Note: the PDK is modified. The flow below ran on ASAP7 with modified .lib files, in which the cells' delays, pin capacitances and power were randomly rescaled. The results are therefore not those of the original ASAP7. The other PDK files (.lef, .gds, wire RC) are unchanged.

File: src/rtl/dm_arbiter.sv
// Two-port arbiter sharing a single-ported data memory between the CPU datapath
// (port 0) and a loader/debug master (port 1): one-cycle access, one-cycle ack.
module dm_arbiter #(
    parameter int ADDR_W     = 4,
    parameter int DATA_W     = 32,
    parameter bit FIXED_PRIO = 1'b0
) (
    input  logic              clk,
    input  logic              rst,
    input  logic              req0,
    input  logic              we0,
    input  logic [ADDR_W-1:0] addr0,
    input  logic [DATA_W-1:0] wdata0,
    output logic              ack0,
    output logic [DATA_W-1:0] rdata0,
    input  logic              req1,
    input  logic              we1,
    input  logic [ADDR_W-1:0] addr1,
    input  logic [DATA_W-1:0] wdata1,
    output logic              ack1,
    output logic [DATA_W-1:0] rdata1,
    output logic [DATA_W-1:0] dm_write_data,
    output logic              dm_MemWrite,
    output logic              dm_MemRead,
    output logic [ADDR_W-1:0] dm_addr,
    input  logic [DATA_W-1:0] dm_read_data
);

    typedef enum logic {
        IDLE = 1'b0,
        ACK  = 1'b1
    } state_t;

    state_t            state_reg;
    logic              last_grant_reg;
    logic              ack0_reg;
    logic              ack1_reg;
    logic [DATA_W-1:0] rdata_reg;

    logic any_req;
    logic grant;
    logic access;

    // grant is only meaningful when any_req is set
    always_comb begin
        any_req = req0 | req1;
        if (req0 && req1) begin
            grant = FIXED_PRIO ? 1'b0 : ~last_grant_reg;
        end else begin
            grant = req1;
        end
        access = (state_reg == IDLE) && any_req && !rst;
    end

    // The memory pins are live only during an access cycle; reset blocks any write.
    always_comb begin
        dm_write_data = '0;
        dm_MemWrite   = 1'b0;
        dm_MemRead    = 1'b0;
        dm_addr       = '0;
        if (access) begin
            dm_addr       = grant ? addr1  : addr0;
            dm_write_data = grant ? wdata1 : wdata0;
            dm_MemWrite   = grant ? we1    : we0;
            dm_MemRead    = grant ? ~we1   : ~we0;
        end
    end

    always_ff @(posedge clk) begin
        if (rst) begin
            state_reg      <= IDLE;
            last_grant_reg <= 1'b1;
            ack0_reg       <= 1'b0;
            ack1_reg       <= 1'b0;
            rdata_reg      <= '0;
        end else begin
            case (state_reg)
                IDLE: begin
                    ack0_reg <= 1'b0;
                    ack1_reg <= 1'b0;
                    if (any_req) begin
                        // for a write this captures the pre-write contents
                        rdata_reg      <= dm_read_data;
                        last_grant_reg <= grant;
                        ack0_reg       <= ~grant;
                        ack1_reg       <= grant;
                        state_reg      <= ACK;
                    end
                end
                ACK: begin
                    ack0_reg  <= 1'b0;
                    ack1_reg  <= 1'b0;
                    state_reg <= IDLE;
                end
                default: begin
                    ack0_reg  <= 1'b0;
                    ack1_reg  <= 1'b0;
                    state_reg <= IDLE;
                end
            endcase
        end
    end

    assign ack0   = ack0_reg;
    assign ack1   = ack1_reg;
    assign rdata0 = rdata_reg;
    assign rdata1 = rdata_reg;

endmodule

File: config.mk
export PLATFORM = asap7
export DESIGN_NAME = dm_arbiter
export DESIGN_NICKNAME = d
export VERILOG_FILES = /design/src/rtl/dm_arbiter.sv
export SDC_FILE = /design/constraint.sdc
export NUM_CORES = 1
export LEC_CHECK = 0
export BUFFER_PORTS_ARGS = -buffer_cell BUFx4_ASAP7_75t_R
export CORE_UTILIZATION = 46
export CORNER = TC
export CTS_CLUSTER_SIZE = 10
export DETAILED_ROUTE_END_ITERATION = 7
export PLACE_DENSITY = 0.86
export SYNTH_ARGS = -nofsm -noshare
export SYNTH_HDL_FRONTEND = slang
export SYNTH_SLANG_ARGS = --single-unit
export TC_NLDM_LIB_FILES = /design/modified/asap7sc7p5t_AO_RVT_TT_nldm_211120.lib /design/modified/asap7sc7p5t_INVBUF_RVT_TT_nldm_220122.lib /design/modified/asap7sc7p5t_OA_RVT_TT_nldm_211120.lib /design/modified/asap7sc7p5t_SIMPLE_RVT_TT_nldm_211120.lib /design/modified/asap7sc7p5t_SEQ_RVT_TT_nldm_220123.lib
export TNS_END_PERCENT = 5
File: constraint.sdc
# times in ps, capacitances in fF
create_clock -name clk -period 280 [get_ports clk]
set_input_delay 14 -clock clk [delete_from_list [all_inputs] [get_ports clk]]
set_output_delay 14 -clock clk [all_outputs]
set_load 2 [all_outputs]
File: asap7_excerpts/config.mk
# Excerpt of asap7/config.mk
# The design's config.mk overrides what is set with ?=.
export DONT_USE_CELLS          = *x1p*_ASAP7* *xp*_ASAP7*
export DONT_USE_CELLS          += SDF* ICG*
export MIN_ROUTING_LAYER       ?= M2
export MIN_CLK_ROUTING_LAYER   ?= M4
export MAX_ROUTING_LAYER       ?= M7
File: asap7_excerpts/tech.lef
# Excerpt of asap7/lef/asap7_tech_1x_201209.lef
LAYER M1
  TYPE ROUTING ;
  DIRECTION VERTICAL ;
  PITCH 0.036 ;
  WIDTH 0.018 ;
END M1
LAYER M2
  TYPE ROUTING ;
  DIRECTION HORIZONTAL ;
  WIDTH 0.018 ;
  PITCH 0.045 0.036 ;
END M2
LAYER M3
  TYPE ROUTING ;
  DIRECTION VERTICAL ;
  PITCH 0.036 ;
  WIDTH 0.018 ;
END M3
LAYER M4
  TYPE ROUTING ;
  DIRECTION HORIZONTAL ;
  PITCH 0.048 ;
  WIDTH 0.024 ;
END M4
LAYER M5
  TYPE ROUTING ;
  DIRECTION VERTICAL ;
  PITCH 0.048 ;
  WIDTH 0.024 ;
END M5
LAYER M6
  TYPE ROUTING ;
  DIRECTION HORIZONTAL ;
  PITCH 0.064 ;
  WIDTH 0.032 ;
END M6
LAYER M7
  TYPE ROUTING ;
  DIRECTION VERTICAL ;
  PITCH 0.064 ;
  WIDTH 0.032 ;
  TYPE ROUTING ;
  DIRECTION VERTICAL ;
END M7
# Excerpt of asap7/lef/asap7sc7p5t_28_R_1x_220121a.lef
SITE asap7sc7p5t
  CLASS CORE ;
  SIZE 0.054 BY 0.270 ;
END asap7sc7p5t
File: asap7_excerpts/setRC.tcl
# Excerpt of asap7/setRC.tcl
# kohm/um and fF/um, for estimates until the routed wires are extracted.
set_layer_rc -layer M2 -resistance 4.62311E-02 -capacitance 1.84542E-01
set_layer_rc -layer M3 -resistance 3.63251E-02 -capacitance 1.53955E-01
set_layer_rc -layer M4 -resistance 2.03083E-02 -capacitance 1.89434E-01
set_layer_rc -layer M5 -resistance 1.93005E-02 -capacitance 1.71593E-01
set_layer_rc -layer M6 -resistance 1.18619E-02 -capacitance 1.76146E-01
set_layer_rc -layer M7 -resistance 1.25311E-02 -capacitance 1.47030E-01
set_wire_rc -signal -resistance 3.23151E-02 -capacitance 1.73323E-01
set_wire_rc -clock -resistance 5.13971E-02 -capacitance 1.44549E-01
File: asap7_excerpts/modified/cells.lib
/* modified .lib (not the original values) */
/* An excerpt, not the whole library; the values are the modified ones that the flow read. It holds,
   for a selection of cell families, the type with the most instances after synthesis (run 1). It
   also covers part of the worst setup path after synthesis (run 1). Some of that path's arcs have
   their delay table, with only the index points near the path's slews and loads. Further tables are
   examples, with their first few index points only. All files have the units and conditions of the
   first. Everything else is left out. */
/* /design/modified/asap7sc7p5t_AO_RVT_TT_nldm_211120.lib (modified) */
library (asap7sc7p5t_AO_RVT_TT_nldm_211120) {
  delay_model : table_lookup;
  capacitive_load_unit (1,ff);
  leakage_power_unit : "1pW";
  time_unit : "1ps";
  voltage_unit : "1V";
  input_threshold_pct_fall : 50;
  input_threshold_pct_rise : 50;
  nom_voltage : 0.7;
  output_threshold_pct_fall : 50;
  output_threshold_pct_rise : 50;
  slew_lower_threshold_pct_fall : 10;
  slew_lower_threshold_pct_rise : 10;
  slew_upper_threshold_pct_fall : 90;
  slew_upper_threshold_pct_rise : 90;
  lu_table_template (delay_template_7x7_x1) {
    variable_1 : input_net_transition;
    variable_2 : total_output_net_capacitance;
  }
  cell (AOI21x1_ASAP7_75t_R) {
    area : 0.11664;
    leakage_power () {
      value : 148.542;
    }
    pin (Y) {
      direction : output;
      function : "(!A1 * !B) + (!A2 * !B)";
      timing () {
        related_pin : "A1";
        timing_sense : negative_unate;
        timing_type : combinational;
        cell_rise (delay_template_7x7_x1) {
          index_1 ("5, 10");
          index_2 ("0.36, 0.72");
          values ( \
            "10.28, 12.2025", \
            "11.8491, 13.7534" \
          );
        }
      }
    }
    pin (A1) {
      direction : input;
      capacitance : 1.21265;
    }
    pin (A2) {
      direction : input;
      capacitance : 1.04999;
    }
    pin (B) {
      direction : input;
      capacitance : 1.23646;
    }
  }
}
/* /design/modified/asap7sc7p5t_INVBUF_RVT_TT_nldm_220122.lib (modified) */
library (asap7sc7p5t_INVBUF_RVT_TT_nldm_211120) {
  lu_table_template (delay_template_7x7_x1) {
    variable_1 : input_net_transition;
    variable_2 : total_output_net_capacitance;
  }
  cell (BUFx2_ASAP7_75t_R) {
    area : 0.0729;
    leakage_power () {
      value : 165.075;
    }
    pin (Y) {
      direction : output;
      function : "A";
    }
    pin (A) {
      direction : input;
      capacitance : 0.470166;
    }
  }
  cell (BUFx6f_ASAP7_75t_R) {
    area : 0.1458;
    pin (Y) {
      direction : output;
      function : "A";
      timing () {
        related_pin : "A";
        timing_sense : positive_unate;
        timing_type : combinational;
        cell_fall (delay_template_7x7_x1) {
          index_1 ("5, 10, 20");
          index_2 ("2.88, 5.76, 11.52");
          values ( \
            "11.0991, 12.673, 15.3049", \
            "12.3801, 13.9553, 16.5925", \
            "14.8823, 16.4352, 19.0727" \
          );
        }
      }
    }
    pin (A) {
      direction : input;
      capacitance : 1.05853;
    }
  }
  cell (INVx1_ASAP7_75t_R) {
    area : 0.04374;
    leakage_power () {
      value : 85.4352;
    }
    pin (Y) {
      direction : output;
      function : "!A";
      timing () {
        related_pin : "A";
        timing_sense : negative_unate;
        timing_type : combinational;
        cell_rise (delay_template_7x7_x1) {
          index_1 ("5, 10, 20");
          index_2 ("0.72, 1.44");
          values ( \
            "5.31851, 7.57776", \
            "6.69851, 8.94424", \
            "8.92676, 11.7568" \
          );
        }
      }
    }
    pin (A) {
      direction : input;
      capacitance : 0.564134;
    }
  }
}
/* /design/modified/asap7sc7p5t_OA_RVT_TT_nldm_211120.lib (modified) */
library (asap7sc7p5t_OA_RVT_TT_nldm_211120) {
  lu_table_template (delay_template_7x7_x1) {
    variable_1 : input_net_transition;
    variable_2 : total_output_net_capacitance;
  }
  power_lut_template (power_template_7x7_x1) {
    variable_1 : input_transition_time;
    variable_2 : total_output_net_capacitance;
  }
  cell (OA21x2_ASAP7_75t_R) {
    area : 0.10206;
    leakage_power () {
      value : 202.717;
    }
    pin (Y) {
      direction : output;
      function : "(A1 * B) + (A2 * B)";
      timing () {
        related_pin : "A1";
        timing_sense : positive_unate;
        timing_type : combinational;
        cell_fall (delay_template_7x7_x1) {
          index_1 ("5, 10, 20");
          index_2 ("1.44, 2.88");
          values ( \
            "22.4276, 25.7049", \
            "23.6098, 26.878", \
            "25.982, 29.2463" \
          );
        }
      }
      internal_power () {
        related_pin : "B";
        when : "(!A1 * A2)";
        rise_power (power_template_7x7_x1) {
          index_1 ("5, 10, 20");
          index_2 ("1.44, 2.88, 5.76");
          values ( \
            "0.168199, 0.176327, 0.184574", \
            "0.164614, 0.172497, 0.180954", \
            "0.160561, 0.164211, 0.173396" \
          );
        }
      }
    }
    pin (A1) {
      direction : input;
      capacitance : 0.626793;
    }
    pin (A2) {
      direction : input;
      capacitance : 0.660927;
    }
    pin (B) {
      direction : input;
      capacitance : 0.647099;
    }
  }
}
/* /design/modified/asap7sc7p5t_SIMPLE_RVT_TT_nldm_211120.lib (modified) */
library (asap7sc7p5t_SIMPLE_RVT_TT_nldm_211120) {
  lu_table_template (delay_template_7x7_x1) {
    variable_1 : input_net_transition;
    variable_2 : total_output_net_capacitance;
  }
  power_lut_template (power_template_7x7_x1) {
    variable_1 : input_transition_time;
    variable_2 : total_output_net_capacitance;
  }
  cell (AND2x2_ASAP7_75t_R) {
    area : 0.08748;
    leakage_power () {
      value : 127.318;
    }
    pin (Y) {
      direction : output;
      function : "(A * B)";
      internal_power () {
        related_pin : "B";
        rise_power (power_template_7x7_x1) {
          index_1 ("5, 10, 20");
          index_2 ("1.44, 2.88");
          values ( \
            "0.175097, 0.183024", \
            "0.171715, 0.179555", \
            "0.165623, 0.170173" \
          );
        }
      }
    }
    pin (A) {
      direction : input;
      capacitance : 0.555825;
    }
    pin (B) {
      direction : input;
      capacitance : 0.60527;
    }
  }
  cell (AND2x4_ASAP7_75t_R) {
    area : 0.1458;
    pin (Y) {
      direction : output;
      function : "(A * B)";
      timing () {
        related_pin : "B";
        timing_sense : positive_unate;
        timing_type : combinational;
        cell_fall (delay_template_7x7_x1) {
          index_1 ("5, 10, 20");
          index_2 ("2.88, 5.76");
          values ( \
            "12.0887, 14.0898", \
            "13.169, 15.1922", \
            "15.5663, 17.5851" \
          );
        }
      }
    }
    pin (A) {
      direction : input;
      capacitance : 1.17624;
    }
    pin (B) {
      direction : input;
      capacitance : 1.13438;
    }
  }
  cell (NAND2x1_ASAP7_75t_R) {
    area : 0.08748;
    leakage_power () {
      value : 145.977;
    }
    pin (Y) {
      direction : output;
      function : "(!A) + (!B)";
      timing () {
        related_pin : "A";
        timing_sense : negative_unate;
        timing_type : combinational;
        cell_rise (delay_template_7x7_x1) {
          index_1 ("5, 10, 20");
          index_2 ("0.72, 1.44");
          values ( \
            "9.33939, 12.0072", \
            "10.8833, 13.6386", \
            "14.1756, 16.879" \
          );
        }
      }
    }
    pin (A) {
      direction : input;
      capacitance : 1.0595;
    }
    pin (B) {
      direction : input;
      capacitance : 1.05965;
    }
  }
  cell (NOR2x1_ASAP7_75t_R) {
    area : 0.08748;
    leakage_power () {
      value : 123.094;
    }
    pin (Y) {
      direction : output;
      function : "(!A * !B)";
      timing () {
        related_pin : "A";
        timing_sense : negative_unate;
        timing_type : combinational;
        cell_rise (delay_template_7x7_x1) {
          index_1 ("5, 10");
          index_2 ("0.72, 1.44, 2.88");
          values ( \
            "9.02126, 11.7484, 17.1208", \
            "10.4828, 13.2314, 18.6318" \
          );
        }
      }
    }
    pin (A) {
      direction : input;
      capacitance : 0.991346;
    }
    pin (B) {
      direction : input;
      capacitance : 1.00701;
    }
  }
  cell (OR3x1_ASAP7_75t_R) {
    area : 0.08748;
    leakage_power () {
      value : 82.9807;
    }
    pin (Y) {
      direction : output;
      function : "(A) + (B) + (C)";
      timing () {
        related_pin : "A";
        timing_sense : positive_unate;
        timing_type : combinational;
        cell_rise (delay_template_7x7_x1) {
          index_1 ("5, 10");
          index_2 ("0.72, 1.44, 2.88");
          values ( \
            "15.3004, 18.8197, 25.5078", \
            "17.2275, 20.7401, 27.4388" \
          );
        }
      }
    }
    pin (A) {
      direction : input;
      capacitance : 0.66249;
    }
    pin (B) {
      direction : input;
      capacitance : 0.619429;
    }
    pin (C) {
      direction : input;
      capacitance : 0.61975;
    }
  }
}
/* /design/modified/asap7sc7p5t_SEQ_RVT_TT_nldm_220123.lib (modified) */
library (asap7sc7p5t_SEQ_RVT_TT_nldm_220123) {
  lu_table_template (delay_template_7x7) {
    variable_1 : input_net_transition;
    variable_2 : total_output_net_capacitance;
  }
  power_lut_template (passive_power_template_7x1) {
    variable_1 : input_transition_time;
  }
  cell (DFFHQNx1_ASAP7_75t_R) {
    area : 0.2916;
    leakage_power () {
      value : 300.955;
    }
    pin (QN) {
      direction : output;
      function : "IQN";
      timing () {
        related_pin : "CLK";
        timing_sense : non_unate;
        timing_type : rising_edge;
        cell_fall (delay_template_7x7) {
          index_1 ("5, 10");
          index_2 ("0.72, 1.44");
          values ( \
            "36.3172, 40.5033", \
            "37.7082, 41.8932" \
          );
        }
      }
    }
    pin (CLK) {
      direction : input;
      capacitance : 0.379789;
      internal_power () {
        when : "(!D * !QN)";
        fall_power (passive_power_template_7x1) {
          index_1 ("5, 10");
          values ( \
            "0.768942, 0.764343" \
          );
        }
      }
    }
    pin (D) {
      direction : input;
      capacitance : 0.447058;
    }
    ff (IQN,IQNN) {
      clocked_on : "CLK";
      next_state : "!D";
    }
  }
}
# results with the modified .lib
* Word level (Yosys, flattened, before mapping)
Cells that the tools add are included.
** Storage, ports and cells
- Register bits :: 36
- Input bits :: 110
- Logic and storage cells :: 31
** Cells by class
- Mux-type cells :: 15
- Bitwise gates (word level) :: 6
- Reduce and logical (&&, ||, !) cells :: 5
** Operator list (count)
- $mux W32 :: 2
- $mux W1 :: 8
- $mux W4 :: 2
- $pmux W1 S2 :: 3
- $not A1 Y1 :: 5
- $logic_and A1 B1 Y1 :: 3
- $reduce_and A2 Y1 :: 1
- $logic_not A1 Y1 :: 1
- $or A1 B1 Y1 :: 1

* Depth between registers and ports, before layout
Gate-level depths: netlist (run 1).
- Depth in word-level cells :: 5
- Depth in mapped cells :: 6
- Gate-level depth less buffers :: 4

* Worst setup path before layout (run 1)
Ideal clock, no wire load.
- Path type :: reg2out
- From :: register last_grant_reg
- To :: output dm_write_data[10]
- Arrival time :: 139.2 ps
- Required time :: 266.0 ps
- Setup slack :: 126.8 ps
- Stages on the path, launching flop included :: 7
- Path buffers :: 3
- Cell sequence :: DFFHQNx1 > BUFx6f > OA21x2 > BUFx6f > BUFx12f > AND2x4 > OA21x2
** On the way
- Longest elaborated chain between the ends :: 4
** Ends and longest elaborated chain
- start, declared :: RTL line 35 : logic last_grant_reg;
- start signal, assigned :: RTL line 84 : last_grant_reg <= grant;
- $not A1 Y1 :: RTL line 48 : grant = FIXED_PRIO ? 1'b0 : ~last_grant_reg;
- $mux W1 :: RTL line 47 : if (req0 && req1) begin
- $mux W32 :: RTL line 63 : dm_write_data = grant ? wdata1 : wdata0;
- $mux W32 :: RTL line 61 : if (access) begin
- end, declared :: RTL line 22 : output logic [DATA_W-1:0] dm_write_data,
No other way between the ends.

* Worst setup path in the final report (run 1)
- From :: register last_grant_reg
- To :: output dm_addr[2]
** On the way
- Longest elaborated chain between the ends :: 4
** Ends and longest elaborated chain
- $not A1 Y1 :: RTL line 48
- $mux W1 :: RTL line 47
- $mux W4 :: RTL line 62 : dm_addr = grant ? addr1 : addr0;
- $mux W4 :: RTL line 61
- end, declared :: RTL line 25 : output logic [ADDR_W-1:0] dm_addr,
No other way between the ends.

* The excerpt's cells in the synthesized netlist (run 1)
** Cells by type
- AND2x2 :: count 64, area of all instances 5.599 µm²
- BUFx2 :: count 40, area of all instances 2.916 µm²
- OA21x2 :: count 37, area of all instances 3.776 µm²
- DFFHQNx1 :: count 36, area of all instances 10.498 µm²
- INVx1 :: count 36, area of all instances 1.575 µm²
- NAND2x1 :: count 32, area of all instances 2.799 µm²
- AND2x4 :: count 10, area of all instances 1.458 µm²
- BUFx6f :: count 4, area of all instances 0.583 µm²
- AOI21x1 :: count 1, area of all instances 0.117 µm²
- NOR2x1 :: count 1, area of all instances 0.087 µm²
- OR3x1 :: count 1, area of all instances 0.087 µm²
- types not in the excerpt (7) :: count 53, area of all instances 6.721 µm²
- total :: count 315, area of all instances 36.217 µm²

* Worst setup path after synthesis (run 1), arc by arc
Ideal clock, no wire load.
** Start of the path
- Path type :: reg2out
- Clock arrival at the launching flip-flop :: 0.0 ps
** Arcs
- DFFHQNx1 :: pins CLK -> QN, transitions rise -> fall, slew at the input 0.0 ps, fanout 1, output load 1.06 fF, arc delay 36.9 ps
- BUFx6f :: pins A -> Y, transitions fall -> fall, slew at the input 17.3 ps, fanout 5, output load 4.33 fF, arc delay 15.0 ps
- OA21x2 :: pins A1 -> Y, transitions fall -> fall, slew at the input 6.8 ps, fanout 1, output load 1.06 fF, arc delay 22.0 ps
- BUFx6f :: pins A -> Y, transitions fall -> fall, slew at the input 9.5 ps, fanout 10, output load 10.42 fF, arc delay 16.0 ps
- BUFx12f :: pins A -> Y, transitions fall -> fall, slew at the input 11.5 ps, fanout 10, output load 11.34 fF, arc delay 14.7 ps
- AND2x4 :: pins B -> Y, transitions fall -> fall, slew at the input 8.5 ps, fanout 1, output load 0.63 fF, arc delay 11.3 ps
- OA21x2 :: pins A1 -> Y, transitions fall -> fall, slew at the input 4.0 ps, fanout 1, output load 2.00 fF, arc delay 23.5 ps
** End of the path
- Arrival time :: 139.2 ps
- Required time :: 266.0 ps
- Setup slack :: 126.8 ps

# results with the modified .lib
==> results of run 1 <==
## worst max-delay path, stage by stage, from the launching register on
cell and delay (ps):
DFFHQNx1 58, OA21x2 57, BUFx6f 28, AND2x2 15, OA21x2 18, BUFx4 17
## power by group through the flow
stage                     logic, W  clock network, W  registers [W]
after floorplan           0.000138                 0       0.000241
after CTS                 0.000219          0.000104       0.000236
after global routing      0.000226          0.000109       0.000236
after global placement    0.000216                 0       0.000243
after detailed placement  0.000218                 0       0.000243
final                     0.000217          0.000102       0.000236
## cell families after synthesis
group           after synthesis  share of synthesized area (%)
simple gates                110                           28.2
compound gates               75                           22.6
buf+inv                      94                           20.2
flops                        36                           29.0
## per-stage QoR
stage                     instance area (um^2)  total power [W]  worst slack, ps
final                                     55.6         0.000555             33.3
after global placement                    54.7         0.000459             75.3
after detailed placement                  54.7         0.000461             73.2
after global routing                      55.6         0.000571             22.5
after floorplan                           36.2         0.000379              127
after CTS                                 55.6         0.000559             33.0
## layer usage
layer	up-vias	part of all wire [%]	global-route usage, %
M7	-	0	0
M3	268	42	18.0
M1	1298	-	-
M4	106	16	8.26
M2	1520	33	18.6
M6	0	0	0
M5	0	8.8	5.35
## layout by cell type, fill, tap and decap left out
| cell type | count |
|---|---|
| BUFx4 | 213 |
| AND2x4 | 10 |
| DFFHQNx1 | 36 |
| AND2x2 | 64 |
| AND3x1 | 2 |
| OR3x1 | 1 |
| BUFx3 | 3 |
| OA211x2 | 34 |
| AO21x1 | 1 |
| BUFx8 | 1 |
| OA21x2 | 37 |
| BUFx6f | 2 |
| NOR2x1 | 1 |
| AOI21x1 | 1 |
| INVx3 | 1 |
| BUFx16f | 1 |
| OAI21x1 | 2 |
| INVx1 | 36 |
| BUFx2 | 6 |
| NAND2x1 | 32 |
## layout make-up
| cell class | count | area [um^2] | area share (%) |
|---|---|---|---|
| well taps | 64 | 1.87 | 3.36 |
| multi-input cells | 185 | 18.4 | 33.1 |
| flip-flops and latches | 36 | 10.5 | 18.9 |
| repair buffers | 218 | 22.3 | 40.1 |
| clock buffers | 8 | 0.933 | 1.68 |
| inverters | 37 | 1.65 | 2.96 |
## worst min-delay path by stage
stage	from	to	cells past startpoint
2_1_floorplan	rst	last_grant_reg	1
3_3_place_gp	rst	last_grant_reg	2
3_5_place_dp	rst	last_grant_reg	2
4_1_cts	rst	last_grant_reg	2
5_1_grt	dm_read_data[29]	rdata0[29]	2
6_report	dm_read_data[24]	rdata0[24]	2
==> impl_metrics.csv, run 1 <==
group,metric,value,unit
worst_setup_path,r2r-start,"state_reg",
cts,h-tree-depth,2,
synthesis,synth-seq-cells,36,
worst_setup_path,crit_arrival,233,ps
worst_setup_path,path_max_fanout,21,
sta,finalCritPeriodShare,88.1,%
drt,ant_nets,0,
worst_setup_path,required,266,ps
cells_and_area,drive_above_1_share,76.9,%
sta,slew_headroom,73.2,%
place,io_buffers,213,
cts,postCtsHoldBufs,0,
pwr,clock_power_share,18.4,%
synthesis,ys_warn_count,1,
worst_setup_path,criticalPathCategory,"register to primary output",
floorplan,coreArea,76.0,um^2
cts,postCtsSetupBuffers,0,
synthesis,synth.most_common_cell,"AND2x2",
global_route,grt_pass1_vias,3227,
global_route,grt_max_degree,65,
floorplan,design.die.area,118,um^2
pwr,leakage,70.6,nW
drt,wl_m2,316,um
synthesis,syn_avg_cell_area,0.115,um^2
cells_and_area,largest_reg_flops,32,
worst_setup_path,crit_end,"dm_addr[2]",
floorplan,placementRows,32,
worst_setup_path,crit_path_start_kind,"register",
global_route,grt_first_pass_wirelength,1570,um
drt,drc_errors,0,
floorplan,io_pins,214,
synthesis,async_flop_share,0,%
sta,fin_hold_ws,10.8,ps
synthesis,yosysTopAreaCellShare,29.0,%
sta,skew,2.65,ps
drt,routedWlPerCell,1.76,um
synthesis,syn-cell-area,36.2,um^2
pwr,comb_power_share,39.1,%
synthesis,ys_types,18,
cts,cts_tree,"done",
worst_setup_path,cp-startpoint,"last_grant_reg",
floorplan,die_w,10.9,um
cts,path_clk_slew,22,ps
worst_setup_path,end_kind,"primary output",
sta,setup_viol,0,
sta,worst_slew_pin_slew,85.8,ps
drt,dr.pass1.iters,2,
drt,wl_m3,404,um
sta,fmax,4.05,GHz
pwr,seqPwrFrac,42.5,%
synthesis,synthFlopType,"DFFHQNx1",
synthesis,syn_nets,425,
cells_and_area,fin_util,73.1,%
cts,cts-root-buf,"BUFx2",
place,place_inst,540,
pwr,swShare,24.4,%
flow_run,maxCapViolations,0,
pwr,p_per_area,9970,nW/um^2
cts,numCtsBuffers,5,
place,gp_congestion,0.601,
drt,wirelength,966,um
drt,vias,3192,
sta,fin_crit,247,ps
floorplan,die_y,10.9,um
cts,clock_path_buffers,2,
cts,cts_sinks,36,
cells_and_area,area_delta_synth_final,53.6,%
pwr,ir_drop,0.00308,V
sta,hold_viol,0,
cells_and_area,final_nets,593,
worst_setup_path,r2r-end,"rdata0[14]",
global_route,overflow,0,
cells_and_area,fillCellCount,405,
place,dp_hpwl,828,um
floorplan,start_util,47.6,%
synthesis,synth_common_cells,"AND2x2, BUFx2, OA21x2, DFFHQNx1, INVx1",
synthesis,ys_seq_area_share,29.0,%
synthesis,synthTopCellsByArea,"DFFHQNx1, AND2x2, OA211x2",
sta,setup_tns,0,ps
synthesis,syn_inst,315,
sta,maxSlewViolCount,0,
pwr,power.switching,0.000136,W
drt,drtIter0Drc,91,
worst_setup_path,r2r_cells,4,
run_status,run_status,"finished clean",
synthesis,yosysTopAreaCell,"DFFHQNx1",
sta,rsz0062_at_grt,"no",
cts,clk_latency,33,ps
drt,m4_length,159,um
pwr,p_int,0.000419,W
drt,viasPerCell,5.82,
cells_and_area,fin_cells,548,
cts,ctsResizeCount,0,
cells_and_area,diodes,0,
global_route,grt_usage,10.1,%
hold_path,hold_path.class,"input pin to register",
worst_setup_path,reg2reg_slack,102,ps
Power figures use the tool's default switching activity.
==> run 2, diff against run 1 <==
Settings changed: MAX_ROUTING_LAYER from default to M5.
# results with the modified .lib
==> run 2 against run 1 <==
  * Critical endpoint unchanged
  * Utilization unchanged
  * Fmax about the same
  * Total power about the same
  * Non-clock buffer count unchanged
  * Count of clock-buffer cells in the layout unchanged
  * Wire length increased by 0.52%
  * Clock power about the same
  * Global-route usage increased by 2.7 points
  * Highest routed layer unchanged
  * Sequential share of layout area unchanged
==> impl_metrics.csv, run 2 (same netlist as run 1, synthesis figures left out) <==
group,metric,value,unit
worst_setup_path,crit_path_start_kind,"register",
floorplan,placementRows,32,
cts,clk_latency,33,ps
pwr,seqPwrFrac,42.6,%
pwr,ir_drop,0.00288,V
place,io_buffers,213,
pwr,clock_power_share,18.4,%
cts,postCtsHoldBufs,0,
global_route,grt_first_pass_wirelength,1530,um
place,dp_hpwl,831,um
cts,cts_tree,"done",
cells_and_area,fin_cells,548,
pwr,p_per_area,9960,nW/um^2
cells_and_area,final_nets,593,
sta,hold_viol,0,
drt,vias,3162,
sta,finalCritPeriodShare,88.0,%
place,gp_congestion,0.656,
hold_path,hp-start,"rst",
floorplan,start_util,47.6,%
cts,h-tree-depth,2,
sta,fmax,4.06,GHz
hold_path,min_path_cells,2,
sta,fin_crit,246,ps
global_route,grt_max_degree,65,
pwr,comb_power_share,39.1,%
worst_setup_path,end_kind,"primary output",
sta,worst_slew_pin_slew,89.3,ps
drt,ant_nets,0,
worst_setup_path,path_buf_inv,2,
drt,routedWlPerCell,1.77,um
hold_path,hold_path.class,"input pin to register",
worst_setup_path,r2r-start,"state_reg",
cts,cts_sinks,36,
drt,viasPerCell,5.77,
worst_setup_path,path_max_fanout,21,
drt,drc_errors,0,
sta,rsz0062_at_grt,"no",
pwr,leakage,70.6,nW
cells_and_area,drive_above_1_share,76.9,%
floorplan,coreArea,76.0,um^2
drt,wirelength,971,um
floorplan,design.die.area,118,um^2
global_route,grt_usage,12.8,%
cts,clock_path_buffers,2,
pwr,power.switching,0.000135,W
cts,ctsResizeCount,0,
global_route,grt_pass1_vias,3299,
hold_path,min_to,"last_grant_reg",
worst_setup_path,criticalPathCategory,"register to primary output",
cells_and_area,diodes,0,
worst_setup_path,r2r-end,"rdata0[14]",
cells_and_area,largest_reg_flops,32,
flow_run,maxCapViolations,0,
sta,maxSlewViolCount,0,
cells_and_area,area_delta_synth_final,53.6,%
sta,setup_tns,0,ps
sta,setup_viol,0,
cells_and_area,mostFrequentLayoutCells,"BUFx4, AND2x2, OA21x2",
sta,slew_headroom,72.1,%
drt,dr.pass1.iters,3,
pwr,p_int,0.000419,W
cells_and_area,layout_commonest_cell,"BUFx4",
global_route,overflow,0,
worst_setup_path,crit_path_top_delay_cell,"DFFHQNx1",
worst_setup_path,r2r_cells,4,
worst_setup_path,critPathTopFamily,"compound AO/OA/AOI/OAI gates",
drt,drtIter0Drc,76,
floorplan,die_y,10.9,um
worst_setup_path,crit_top_cell,"OA21x2",
cts,postCtsSetupBuffers,0,
floorplan,io_pins,214,
cts,cts-root-buf,"BUFx2",
cts,numCtsBuffers,5,
worst_setup_path,max_stage_delay,58,ps
run_status,run_status,"finished clean",
worst_setup_path,crit_arrival,232,ps
floorplan,die_w,10.9,um
pwr,swShare,24.4,%
worst_setup_path,reg2reg_slack,101,ps
worst_setup_path,required,266,ps
cts,path_clk_slew,20,ps
place,place_inst,540,
worst_setup_path,cp-startpoint,"last_grant_reg",
worst_setup_path,crit_chain,"OA21x2 -> BUFx6f -> AND2x2 -> OA21x2 -> BUFx4",
sta,skew,2.35,ps
## run 2: final cells by class
cell class	count	area (um^2)
multi-input combinational	185	18.4
timing repair buffer	218	22.3
fill	397	20.4
tap	64	1.87
inverter	37	1.65
clock buffer	8	0.933
sequential	36	10.5
## run 2: per-layer routing
metal  vias up  global-route usage (%)  routed length [um]
M3         274                    16.8                 390
M5           0                    6.74                 107
M7           -                       -                   0
M1        1298                       -                   -
M2        1481                    18.5                 322
M6           0                       -                   0
M4         109                    7.26                 150
## run 2: power by group through the flow
stage	Sequential, W	Combinational (W)	Clock (W)
after detailed placement	0.000243	0.000218	0
final	0.000236	0.000217	0.000102
after global routing	0.000236	0.000226	0.000108
after floorplan	0.000241	0.000138	0
after global placement	0.000243	0.000216	0
after CTS	0.000236	0.000219	0.000103
## run 2: metrics by stage
| stage | setup slack, ps | hold WS [ps] | power [W] | utilization [%] | area [um^2] |
|---|---|---|---|---|---|
| 2_1_floorplan | 127 | 28.5 | 0.000379 | - | 36.2 |
| 3_3_place_gp | 75.3 | 45.3 | 0.000459 | 71.9 | 54.7 |
| 3_5_place_dp | 71.0 | 45.4 | 0.000461 | 71.9 | 54.7 |
| 4_1_cts | 32.5 | 10.4 | 0.000558 | 73.1 | 55.6 |
| 5_1_grt | 24.2 | 8.66 | 0.000570 | 73.1 | 55.6 |
| 6_report | 33.5 | 10.5 | 0.000554 | 73.1 | 55.6 |
## run 2: how the worst max path moves through the flow
stage	end	slack [ps]	cells past startpoint
floorplan	dm_write_data[10]	127	6
global placement	dm_addr[2]	75	5
detailed placement	dm_addr[2]	71	5
CTS	dm_addr[2]	32	5
global route	dm_addr[2]	24	5
finish	dm_addr[2]	34	5
==> run 3, diff against run 2 <==
Settings changed: CORE_MARGIN from default to 1.5, CORE_UTILIZATION 46 to 43, PLACE_DENSITY 0.86 to 0.81.
# results with the modified .lib
==> run 3 against run 2 <==
  * Register-to-register slack worse by 30 ps
  * Global-route usage is 1.6 points lower
  * Via count increased by 2.0%
  * Worst hold slack gained 0.65 ps
  * Combinational power hardly changed
  * Final cell count increased by 0.91%
  * Utilization decreased by 4.3 points
  * Total power increased by 0.45%
  * Final area is 0.58% higher
  * Flip-flop and latch count unchanged
  * Critical path depth did not move
  * Fmax rose by 1.4%
  * Critical endpoint is now dm_write_data[25]
  * Largest power group unchanged
==> impl_metrics.csv, run 3 (same netlist as run 1, synthesis figures left out) <==
group,metric,value,unit
hold_path,min_path_cells,2,
floorplan,die_w,12.2,um
cells_and_area,drive_above_1_share,77.0,%
worst_setup_path,path_max_fanout,24,
cts,h-tree-depth,2,
sta,worst_slew_pin_slew,135,ps
pwr,power.switching,0.000136,W
global_route,grt_pass1_vias,3279,
worst_setup_path,r2r-end,"rdata0[13]",
run_status,run_status,"finished clean",
pwr,leakage,71.0,nW
drt,ant_nets,0,
pwr,swShare,24.4,%
worst_setup_path,crit_top_cell,"OA21x2",
cells_and_area,diodes,0,
flow_run,maxCapViolations,0,
worst_setup_path,critPathTopFamily,"compound AO/OA/AOI/OAI gates",
worst_setup_path,cp.depth,5,
drt,dr.pass1.iters,4,
floorplan,placementRows,33,
worst_setup_path,crit_chain,"OA21x2 -> BUFx6f -> AND2x2 -> OA21x2 -> BUFx4",
cts,ctsResizeCount,0,
drt,wl_m3,428,um
sta,setup_tns,0,ps
cts,clock_path_buffers,2,
cells_and_area,layout_commonest_cell,"BUFx4",
drt,vias,3225,
pwr,p_per_area,9950,nW/um^2
drt,drc_errors,0,
drt,routedWlPerCell,1.97,um
pwr,clock_power_share,18.2,%
floorplan,io_pins,214,
cts,cts_sinks,36,
worst_setup_path,path_buf_inv,2,
cells_and_area,largest_reg_flops,32,
sta,rsz0062_at_grt,"no",
worst_setup_path,end_kind,"primary output",
cts,cts_tree,"done",
sta,finalCritPeriodShare,86.8,%
sta,hold_viol,0,
place,gp_congestion,0.597,
sta,fmax,4.11,GHz
floorplan,die_y,12.2,um
drt,drtIter0Drc,78,
global_route,overflow,0,
cts,clk_latency,33,ps
sta,setup_viol,0,
floorplan,design.die.area,148,um^2
worst_setup_path,r2r-start,"state_reg",
sta,slew_headroom,57.8,%
cells_and_area,area_delta_synth_final,54.5,%
cts,path_clk_slew,19,ps
sta,maxSlewViolCount,0,
pwr,p_total,0.000557,W
place,io_buffers,213,
worst_setup_path,r2r_cells,4,
cts,numCtsBuffers,5,
drt,m4_length,190,um
worst_setup_path,criticalPathCategory,"register to primary output",
drt,wl_m2,331,um
hold_path,min_to,"last_grant_reg",
pwr,ir_drop,0.00320,V
floorplan,start_util,44.5,%
pwr,p_int,0.000421,W
cts,cts-root-buf,"BUFx2",
drt,viasPerCell,5.83,
hold_path,hp-start,"rst",
worst_setup_path,cp-startpoint,"last_grant_reg",
pwr,comb_power_share,39.4,%
worst_setup_path,crit_path_start_kind,"register",
worst_setup_path,reg2reg_slack,72,ps
cts,postCtsHoldBufs,0,
place,dp_hpwl,958,um
hold_path,hold_path.class,"input pin to register",
global_route,grt_first_pass_wirelength,1660,um
worst_setup_path,crit_path_top_delay_cell,"DFFHQNx1",
drt,wirelength,1090,um
worst_setup_path,required,266,ps
cts,postCtsSetupBuffers,0,
worst_setup_path,max_stage_delay,58,ps
worst_setup_path,crit_arrival,229,ps
cells_and_area,final_nets,596,
sta,skew,1.93,ps
global_route,grt_usage,11.3,%
floorplan,coreArea,81.3,um^2
pwr,seqPwrFrac,42.4,%
sta,fin_crit,243,ps
cells_and_area,mostFrequentLayoutCells,"BUFx4, AND2x2, OA21x2",
global_route,grt_max_degree,39,
==> run 3: cell types whose count changed in the layout (fill, tap and decap cells not counted), sizes merged <==
cell	delta
BUF	+3
==> run 3: power groups by stage <==
stage | logic, W | registers (W) | clock network (W)
2_1_floorplan | 0.000138 | 0.000241 | 0
3_3_place_gp | 0.000219 | 0.000243 | 0
3_5_place_dp | 0.000221 | 0.000243 | 0
4_1_cts | 0.000222 | 0.000236 | 0.000103
5_1_grt | 0.000229 | 0.000237 | 0.000108
6_report | 0.000219 | 0.000236 | 0.000102
==> run 3: cell type report <==
cell class / instances / area [um^2]
Multi-Input combinational cell: 185 / 18.4
Clock buffer: 8 / 0.933
Timing Repair Buffer: 221 / 22.6
Inverter: 37 / 1.65
Fill cell: 467 / 25.4
Sequential cell: 36 / 10.5
Tap cell: 66 / 1.92
==> run 3: routing by layer <==
layer / vias up / global-route usage [%] / part of all wire (%)
M7: - / - / 0
M6: 0 / - / 0
M5: 0 / 5.64 / 13
M4: 122 / 6.89 / 17
M3: 274 / 15.2 / 39
M2: 1525 / 15.5 / 30
M1: 1304 / - / -
==> run 3: how the worst max path moves through the flow <==
stage	to	slack (ps)
5_1_grt	dm_write_data[15]	29
3_5_place_dp	rdata0[10]	71
4_1_cts	dm_write_data[13]	37
6_report	dm_write_data[25]	37
3_3_place_gp	rdata0[15]	75
2_1_floorplan	dm_write_data[10]	127
==> run 3: per-stage QoR <==
step,utilization [%],cells,hold WS (ps),worst slack (ps),area [um^2]
6_report,68.8,553,11.1,37.0,55.9
3_5_place_dp,67.7,545,45.8,71.4,55.0
5_1_grt,68.8,553,7.91,28.6,55.9
4_1_cts,68.8,553,10.5,36.9,55.9
3_3_place_gp,67.7,545,45.6,75.4,55.0
2_1_floorplan,-,315,28.5,127,36.2
==> run 3: worst register-to-register path: stages (launching register included) <==
cell and delay (ps):
DFFHQNx1 58, OAI21x1 58, BUFx3 41, NAND2x1 16, OA211x2 25
